$ cat config.mk
export PLATFORM = ihp-sg13g2
export DESIGN_NAME = coherence_bus_arbiter
export DESIGN_NICKNAME = d
export VERILOG_FILES = /design/src/rtl/coh_bus_pkg.sv /design/src/rtl/coherence_bus_arbiter_rr_picker.sv /design/src/rtl/coherence_bus_arbiter.sv
export SDC_FILE = /design/constraint.sdc
export NUM_CORES = 1
export LEC_CHECK = 0
export BUFFER_PORTS_ARGS = -buffer_cell sg13g2_buf_4
export CAP_MARGIN = 40
export CORE_ASPECT_RATIO = 0.75
export CORE_UTILIZATION = 45
export DETAILED_ROUTE_END_ITERATION = 6
export PLACE_DENSITY_LB_ADDON = 0.2
export SYNTH_ARGS = -nofsm -noshare
export SYNTH_HDL_FRONTEND = slang
export SYNTH_HIERARCHICAL = 1
export SYNTH_SLANG_ARGS = --single-unit
export TNS_END_PERCENT = 1
$ cat constraint.sdc
create_clock -name clock -period 1.4 [get_ports clock]
set_input_delay 0.07 -clock clock [delete_from_list [all_inputs] [get_ports clock]]
set_output_delay 0.07 -clock clock [all_outputs]
set_load 0.1 [all_outputs]
$ cat src/rtl/coh_bus_pkg.sv
// Shared definitions for the coherence bus arbiter: opcode encodings, FSM
// states, sizing constants and a small index-to-one-hot helper.
// The optional bus timeout is enabled by defining BUS_TIMEOUT_EN.
package coh_bus_pkg;

    localparam int NUM_REQ     = 4;   // cache controllers on the bus
    localparam int ADDR_W      = 8;   // block-address width
    localparam int IDX_W       = 2;   // requester index width (4 requesters)
    localparam int TIMEOUT_MAX = 15;  // wait cycles before a timeout completes the transaction

    typedef enum logic [1:0] {
        OP_RSVD       = 2'b00,
        OP_READ_MISS  = 2'b01,
        OP_WRITE_MISS = 2'b10,
        OP_INVALIDATE = 2'b11
    } coh_op_t;

    typedef enum logic [2:0] {
        ST_IDLE     = 3'd0,
        ST_BCAST    = 3'd1,
        ST_WB_WAIT  = 3'd2,
        ST_MEM_WAIT = 3'd3,
        ST_DONE     = 3'd4
    } coh_state_t;

    function automatic logic [NUM_REQ-1:0] idx_to_onehot(input logic [IDX_W-1:0] idx);
        logic [NUM_REQ-1:0] v;
        v      = '0;
        v[idx] = 1'b1;
        return v;
    endfunction

endpackage

$ cat src/rtl/coherence_bus_arbiter_rr_picker.sv
// Combinational round-robin picker: searches the eligible vector starting
// one past the last granted index and returns a one-hot grant, its index
// and whether anything was eligible.
module rr_picker
    import coh_bus_pkg::*;
#(
    parameter int NUM_REQ = coh_bus_pkg::NUM_REQ
) (
    input  logic [NUM_REQ-1:0] elig_i,
    input  logic [IDX_W-1:0]   last_i,
    output logic [NUM_REQ-1:0] grant_o,
    output logic [IDX_W-1:0]   idx_o,
    output logic               any_o
);

    logic [IDX_W-1:0] cand;

    // Scan from the farthest offset down to the nearest so the nearest eligible wins.
    always_comb begin
        grant_o = '0;
        idx_o   = '0;
        any_o   = 1'b0;
        cand    = '0;
        for (int i = NUM_REQ; i >= 1; i--) begin
            cand = last_i + IDX_W'(i);
            if (elig_i[cand]) begin
                grant_o = idx_to_onehot(cand);
                idx_o   = cand;
                any_o   = 1'b1;
            end
        end
    end

endmodule

$ cat src/rtl/coherence_bus_arbiter.sv
// Snooping-bus arbiter for four cache controllers. Grants one transaction
// at a time round-robin, broadcasts it for one cycle, waits for a snooper
// writeback and/or memory fill, then pulses done to the requester.
// Defining BUS_TIMEOUT_EN adds a 4-bit wait timeout that completes the
// transaction with bus_err; otherwise waits are unbounded and bus_err is 0.
//
// Handshake: req[i] with its op/addr is held by the requester until done[i]
// pulses; the arbiter latches op/addr at grant, so later changes on the
// request lines do not affect the transaction in flight. mem_rd is held
// until the cycle mem_ack is seen; wb_done/mem_ack count only in their
// respective wait states.
module coherence_bus_arbiter
    import coh_bus_pkg::*;
#(
    parameter int NUM_REQ = coh_bus_pkg::NUM_REQ,
    parameter int ADDR_W  = coh_bus_pkg::ADDR_W
) (
    input  logic                      clock,
    input  logic                      reset,
    input  logic [NUM_REQ-1:0]        req,
    input  logic [2*NUM_REQ-1:0]      req_op,
    input  logic [ADDR_W*NUM_REQ-1:0] req_addr,
    input  logic [NUM_REQ-1:0]        snoop_wb,
    input  logic                      wb_done,
    input  logic                      mem_ack,
    output logic [NUM_REQ-1:0]        gnt,
    output logic [NUM_REQ-1:0]        done,
    output logic                      bus_valid,
    output logic [1:0]                bus_op,
    output logic [ADDR_W-1:0]         bus_addr,
    output logic [IDX_W-1:0]          bus_src,
    output logic                      mem_rd,
    output logic                      bus_err,
    output coh_state_t                state_dbg
);

    logic [1:0]        op_arr   [NUM_REQ];
    logic [ADDR_W-1:0] addr_arr [NUM_REQ];
    logic [NUM_REQ-1:0] elig;

    // Split the flat request buses per requester; reserved opcodes are never eligible.
    for (genvar g = 0; g < NUM_REQ; g++) begin : g_unpack
        assign op_arr[g]   = req_op[2*g +: 2];
        assign addr_arr[g] = req_addr[ADDR_W*g +: ADDR_W];
        assign elig[g]     = req[g] && (req_op[2*g +: 2] != OP_RSVD);
    end

    logic [NUM_REQ-1:0] pick_gnt;
    logic [IDX_W-1:0]   pick_idx;
    logic               pick_any;

    coh_state_t         state_q;
    logic [IDX_W-1:0]   src_q;
    logic [1:0]         op_q;
    logic [IDX_W-1:0]   last_q;
    logic [NUM_REQ-1:0] gnt_q;
    logic [NUM_REQ-1:0] done_q;
    logic               bus_valid_q;
    logic [1:0]         bus_op_q;
    logic [ADDR_W-1:0]  bus_addr_q;
    logic [IDX_W-1:0]   bus_src_q;
    logic               mem_rd_q;
`ifdef BUS_TIMEOUT_EN
    localparam logic [3:0] TO_LAST = 4'(TIMEOUT_MAX - 1);
    logic [3:0]         cnt_q;
    logic               bus_err_q;
`endif

    rr_picker #(.NUM_REQ(NUM_REQ)) u_picker (
        .elig_i  (elig),
        .last_i  (last_q),
        .grant_o (pick_gnt),
        .idx_o   (pick_idx),
        .any_o   (pick_any)
    );

    // Transaction FSM with all bus-facing outputs registered alongside the state.
    always_ff @(posedge clock) begin
        if (reset) begin
            state_q     <= ST_IDLE;
            src_q       <= '0;
            op_q        <= '0;
            last_q      <= IDX_W'(NUM_REQ - 1);
            gnt_q       <= '0;
            done_q      <= '0;
            bus_valid_q <= 1'b0;
            bus_op_q    <= '0;
            bus_addr_q  <= '0;
            bus_src_q   <= '0;
            mem_rd_q    <= 1'b0;
`ifdef BUS_TIMEOUT_EN
            cnt_q       <= '0;
            bus_err_q   <= 1'b0;
`endif
        end else begin
            // One-cycle pulses default low.
            done_q      <= '0;
            bus_valid_q <= 1'b0;
            bus_op_q    <= '0;
            bus_addr_q  <= '0;
            bus_src_q   <= '0;
`ifdef BUS_TIMEOUT_EN
            bus_err_q   <= 1'b0;
`endif
            case (state_q)
                ST_IDLE: begin
                    if (pick_any) begin
                        src_q       <= pick_idx;
                        op_q        <= op_arr[pick_idx];
                        last_q      <= pick_idx;
                        gnt_q       <= pick_gnt;
                        bus_valid_q <= 1'b1;
                        bus_op_q    <= op_arr[pick_idx];
                        bus_addr_q  <= addr_arr[pick_idx];
                        bus_src_q   <= pick_idx;
                        state_q     <= ST_BCAST;
                    end
                end
                ST_BCAST: begin
`ifdef BUS_TIMEOUT_EN
                    cnt_q <= '0;
`endif
                    // The granted requester's own snoop response is meaningless.
                    if ((snoop_wb & ~gnt_q) != '0) begin
                        state_q <= ST_WB_WAIT;
                    end else if (op_q == OP_INVALIDATE) begin
                        done_q  <= idx_to_onehot(src_q);
                        state_q <= ST_DONE;
                    end else begin
                        mem_rd_q <= 1'b1;
                        state_q  <= ST_MEM_WAIT;
                    end
                end
                ST_WB_WAIT: begin
                    if (wb_done) begin
`ifdef BUS_TIMEOUT_EN
                        cnt_q <= '0;
`endif
                        if (op_q == OP_INVALIDATE) begin
                            done_q  <= idx_to_onehot(src_q);
                            state_q <= ST_DONE;
                        end else begin
                            mem_rd_q <= 1'b1;
                            state_q  <= ST_MEM_WAIT;
                        end
                    end
`ifdef BUS_TIMEOUT_EN
                    else if (cnt_q == TO_LAST) begin
                        done_q    <= idx_to_onehot(src_q);
                        bus_err_q <= 1'b1;
                        state_q   <= ST_DONE;
                    end else begin
                        cnt_q <= cnt_q + 4'd1;
                    end
`endif
                end
                ST_MEM_WAIT: begin
                    if (mem_ack) begin
                        mem_rd_q <= 1'b0;
                        done_q   <= idx_to_onehot(src_q);
                        state_q  <= ST_DONE;
                    end
`ifdef BUS_TIMEOUT_EN
                    else if (cnt_q == TO_LAST) begin
                        mem_rd_q  <= 1'b0;
                        done_q    <= idx_to_onehot(src_q);
                        bus_err_q <= 1'b1;
                        state_q   <= ST_DONE;
                    end else begin
                        cnt_q <= cnt_q + 4'd1;
                    end
`endif
                end
                ST_DONE: begin
                    gnt_q   <= '0;
                    state_q <= ST_IDLE;
                end
                default: begin
                    gnt_q    <= '0;
                    mem_rd_q <= 1'b0;
                    state_q  <= ST_IDLE;
                end
            endcase
        end
    end

    assign gnt       = gnt_q;
    assign done      = done_q;
    assign bus_valid = bus_valid_q;
    assign bus_op    = bus_op_q;
    assign bus_addr  = bus_addr_q;
    assign bus_src   = bus_src_q;
    assign mem_rd    = mem_rd_q;
    assign state_dbg = state_q;
`ifdef BUS_TIMEOUT_EN
    assign bus_err   = bus_err_q;
`else
    assign bus_err   = 1'b0;
`endif

endmodule

# Word-level counts from Yosys, hierarchy flattened
# Index checks and enable logic that the tools add are counted.
# op_classes
addsub	3
n_lt_le_gt_ge	11
eq_ne	9
mux	55
n_bitwise	7
reduce_logical	23
# ops
operator	count
$mux W4	9
$mux W1	18
$bmux W8 S2	1
$mux W8	2
$lt A2 B3 Y1 const B	5
$mux W3	5
$mux W2	6
$pmux W3 S4	1
$pmux W4 S3	1
$demux W1 S2	5
$ge A2 B1 Y1 const B	5
$logic_and A1 B1 Y1	9
$bmux W1 S2	4
$ne A2 B2 Y1 const B	4
$pmux W4 S2	1
$reduce_bool A2 Y1	4
$eq A3 B2 Y1 const B	2
$reduce_or A3 Y1	2
$add A2 B2 Y2 const B	2
$and A4 B4 Y4	1
$bmux W2 S2	1
$not A1 Y1	4
$not A4 Y4	1
$pmux W1 S4	1
other kinds (12)	14
# totals
register_bits	31
out_inout_bits	26

# Depth between registers and ports, before layout
# logic_depth
word_depth	12
depth_mapped	9
ltp_nobuf	8

# Cells and area by module
# Netlist, hierarchy kept.
# by_module_without_submodules
module	n_inst	cells_each	area_per_inst_um2	seq_area_each_um2
coherence_bus_arbiter	1	147	2975.5	1518.7
rr_picker	1	38	339.3	0.0

# Worst setup path after synthesis
# Ideal clock, no wire load.
# synth_timing
kind	input to register
start	input req_op[2]
end	register bus_addr_q[0] (netlist: bus_addr[0])
setup_time_ns	0.117
t_arrival_ns	1.167
required_time_ns	1.283
path_slack_ns	0.116
cell_stages	8
path_buffers	1
cell_sequence	o21ai_1 -> inv_1 -> o21ai_1 -> o21ai_1 -> a221oi_1 -> buf_1 -> mux4_1 -> and2_1
# synth_via
elab_chain_len	12
elab_cells_between_ends	24
cone_classes	19 x mux; 2 x bitwise; 3 x reduce/logical
# synth_lines
item	line_no	source
start, declared	coherence_bus_arbiter.sv:21	input logic [2*NUM_REQ-1:0] req_op,
$reduce_bool A2 Y1 (*)	coherence_bus_arbiter.sv:45	assign elig[g] = req[g] && (req_op[2*g +: 2] != OP_RSVD);
$logic_and A1 B1 Y1 (*)	coherence_bus_arbiter.sv:45	
net elig[1]	coherence_bus_arbiter.sv:39	logic [NUM_REQ-1:0] elig;
$bmux W1 S2	coherence_bus_arbiter_rr_picker.sv:26	if (elig_i[cand]) begin
$mux W1 (not written as such)	coherence_bus_arbiter_rr_picker.sv:26	
$mux W2 (3 in series)	coherence_bus_arbiter_rr_picker.sv:26	
$mux W2 (*)	coherence_bus_arbiter_rr_picker.sv:26	
net pick_idx[1]	coherence_bus_arbiter.sv:49	logic [IDX_W-1:0] pick_idx;
$not A2 Y3 (not written as such) (*)	coherence_bus_arbiter.sv:114	bus_addr_q <= addr_arr[pick_idx];
$bmux W8 S2 (*)	coherence_bus_arbiter.sv:114	
$mux W8 (not written as such) (*) (2 in series)	coherence_bus_arbiter.sv:114	
end signal, assigned	coherence_bus_arbiter.sv:114	
end, declared	coherence_bus_arbiter.sv:60	logic [ADDR_W-1:0] bus_addr_q;
# Mark *: on every way through the listed nets, which the timed path passes. The rest lies on a longest branch. The select of a mux whose other input is x is not followed.
# A chain may end at the register's enable or synchronous reset.

# Final worst setup path
# layout_timing
start	register last_q[1]
end	register bus_addr_q[2] (netlist: bus_addr[2])
# layout_via
elab_chain_len	10
elab_cells_between_ends	25
cone_classes	3 x add/sub; 19 x mux; 2 x bitwise; 1 x reduce/logical
# layout_lines
item	line_no	source
start, declared	coherence_bus_arbiter.sv:55	logic [IDX_W-1:0] last_q;
start signal, assigned	coherence_bus_arbiter.sv:83	last_q <= IDX_W'(NUM_REQ - 1);
start signal, assigned	coherence_bus_arbiter.sv:110	last_q <= pick_idx;
$add A2 B2 Y2 / $bmux W1 S2 (equally long branches)	coherence_bus_arbiter_rr_picker.sv:25, coherence_bus_arbiter_rr_picker.sv:26	
$bmux W1 S2 / $mux W1 (equally long branches)	coherence_bus_arbiter_rr_picker.sv:26	
$mux W1 (not written as such) / $mux W2 (equally long branches)	coherence_bus_arbiter_rr_picker.sv:26	
$mux W2 (2 in series)	coherence_bus_arbiter_rr_picker.sv:26	
$mux W2 (*)	coherence_bus_arbiter_rr_picker.sv:26	
net pick_idx[0]	coherence_bus_arbiter.sv:49	
$not A2 Y3 (not written as such) (*)	coherence_bus_arbiter.sv:114	
$bmux W8 S2 (*)	coherence_bus_arbiter.sv:114	
$mux W8 (not written as such) (*) (2 in series)	coherence_bus_arbiter.sv:114	
# Marked as above.

==> results.json <==
{
  "dr_wl_metal4_um": 64,
  "critPathMaxFanout": 4,
  "drt_first_iter_violations": 55,
  "rsz0062_at_grt": "false",
  "detail_route.wl_per_cell_um": 21.7,
  "ys_types": 28,
  "first_global_vias": 1695,
  "cts.sinks": 31,
  "remaining_drc_errors": 0,
  "tap-cell-count": 0,
  "fmax_ghz": 0.762,
  "synth_top_area_cell": "dfrbpq_1",
  "antenna-diode-count": 0,
  "fillCellCount": 367,
  "drv_fanout": 0,
  "min_period_ns": 1.31,
  "syn-cell-area_um2": 3310,
  "synthFlopType": "dfrbpq_1",
  "fin_skew_ns": 0.00330,
  "final_cells": 314,
  "cts_buffers": 9,
  "synthCells": 185,
  "fp-row-count": 19,
  "io_buffers": 76,
  "drt-total-wl_um": 6830,
  "fin_nets": 367,
  "cts_buffer_depth": 2,
  "finalSetupViolations": 0,
  "grt_overflow": 0,
  "seq_area_frac_synth": 0.458,
  "gp_congestion": 0.562,
  "peakVddDrop_v": 0.0102,
  "clk_latency_ns": 0.21,
  "die_w_um": 134,
  "tns_ns": 0,
  "dp_slack_ns": -0.0274,
  "p_leak_uw": 0.174,
  "post-route-period-util": 0.938,
  "start_kind": "flip-flop",
  "clkTransAtPathRegs_ns": 0.04,
  "cts_max_level": 3,
  "cts_root_buf": "buf_4",
  "status": "finished, final reports clean",
  "wl_metal2_um": 4060,
  "grt_antenna_before_repair": 0,
  "dp_cells": 303,
  "synth_most_common_cell": "dfrbpq_1",
  "maxSlewViolCount": 0,
  "vias": 1596,
  "dr_wl_metal3_um": 2700,
  "synthTopCellsByArea": "dfrbpq_1, mux4_1, and2_1",
  "die_h_um": 109,
  "synth_top_area_frac": 0.458,
  "min-delay-path-class": "in -> reg",
  "grt_usage": 0.0659,
  "grt_max_degree": 9,
  "ys_ff_latch": 31,
  "finalPower_uw": 3820,
  "avgSynthCellArea_um2": 17.9,
  "synth_common_cells": "dfrbpq_1, and2_1, inv_1, o21ai_1, a21oi_1",
  "hold_viol_final": 0,
  "p_per_area_nw_per_um2": 794,
  "worst_setup_path_end_kind": "flip-flop",
  "antenna_left": 0,
  "crit_type": "reg -> reg",
  "avgViaCountPerCell": 5.08,
  "postCtsHoldBufs": 0,
  "layout-drive-gt1-share": 0.309,
  "cts_tree": "done",
  "critPathRequiredTime_ns": 1.50,
  "holdWs_ns": 0.0200,
  "dr.pass1.iters": 4,
  "start_util": 0.469,
  "area_growth_pct": 45.2,
  "grt_pass1_wl_um": 10900,
  "worstMarginPinSlew_ns": 0.370,
  "fin_ws_ns": 0.0874,
  "crit_arrival_ns": 1.41,
  "core_area_um2": 7070,
  "dp_hpwl_um": 5800,
  "ios": 78,
  "ys_warn_count": 4,
  "cap_viol_max_count": 0,
  "slew_headroom": 0.853,
  "die_area_um2": 14700
}
[layer usage]
layer   global-route usage  part of all wire  vias to the layer above
Metal2               0.174              0.59                      663
Metal5                   0                 0                        -
Metal3              0.0981              0.40                       20
Metal4                   0            0.0094                        0
Metal1                   -                 -                      913
[metrics by stage]
stage	cell area, um2	utilization
2_1_floorplan	3530	-
4_1_cts	4800	0.679
3_5_place_dp	4660	0.660
5_1_grt	4810	0.681
6_report	4810	0.681
3_3_place_gp	4660	0.660
[critical path: stages, from the launching register on]
cell and delay (ns):
dfrbpq_1 0.21, nand2b_1 0.09, a21oi_1 0.06, o21ai_1 0.32, buf_4 0.22, mux4_1 0.22, and2_1 0.07
[logic make-up after synthesis]
family,Yosys count,synth area share
and+or+nand+nor,64,0.178
muxes,13,0.132
buffers and inverters,27,0.0766
other,2,0.00438
DFF,31,0.458
AOI/OAI and AO/OA,48,0.150
[sequential cells by signal, summed over array words and instances, names as in the netlist]
signal and flops:
bus_op 2, bus_addr 8, state_dbg 3, gnt 4, mem_rd 1, last_q 2, bus_valid 1, bus_src 2
done 4, op_q 2, src_q 2
[area by class of cell]
type / count / area (um2) / area share
flip-flops and latches: 31 / 1520 / 0.315
clock buffers: 9 / 131 / 0.0271
tie cells: 32 / 232 / 0.0482
multi-input cells: 125 / 1530 / 0.317
inverters: 18 / 98.0 / 0.0204
clock inverters: 1 / 5.44 / 0.00113
repair buffers: 98 / 1300 / 0.270
[worst paths after layout]
path | to | cells past startpoint | slack, ns | startpoint
setup / recovery | bus_addr[2]$_SDFF_PP0_ | 6 | 0.09 | last_q[1]$_SDFFE_PP1P_
hold / removal | state_dbg[1]$_SDFFE_PP0P_ | 2 | 0.02 | reset
setup reg to reg | bus_addr[2]$_SDFF_PP0_ | 6 | 0.09 | last_q[1]$_SDFFE_PP1P_
hold reg to reg | done[3]$_SDFF_PP0_ | 2 | 0.31 | src_q[0]$_SDFFE_PP0P_
[placed cells by master (no fill, tap or decap), types with 10 or more instances in the layout]
master     n
nor2_1    11
a21oi_1   15
buf_4     87
mux4_1    10
inv_1     19
dfrbpq_1  31
and2_1    18
buf_1     15
tiehi     31
o21ai_1   16
[where the power goes]
part | internal [uW] | switching [uW]
clock network | 236 | 198
registers | 1510 | 103
logic | 725 | 1050
total | 2470 | 1350
[what timing repair did]
| item | CTS | global route |
|---|---|---|
| gates resized for setup | 0 | 1 |
| endpoints found under the setup margin | 0 | 1 |
| setup buffers | 0 | 1 |
| endpoints found under the hold margin | 0 | 0 |
(Power assumes the default switching activity.)
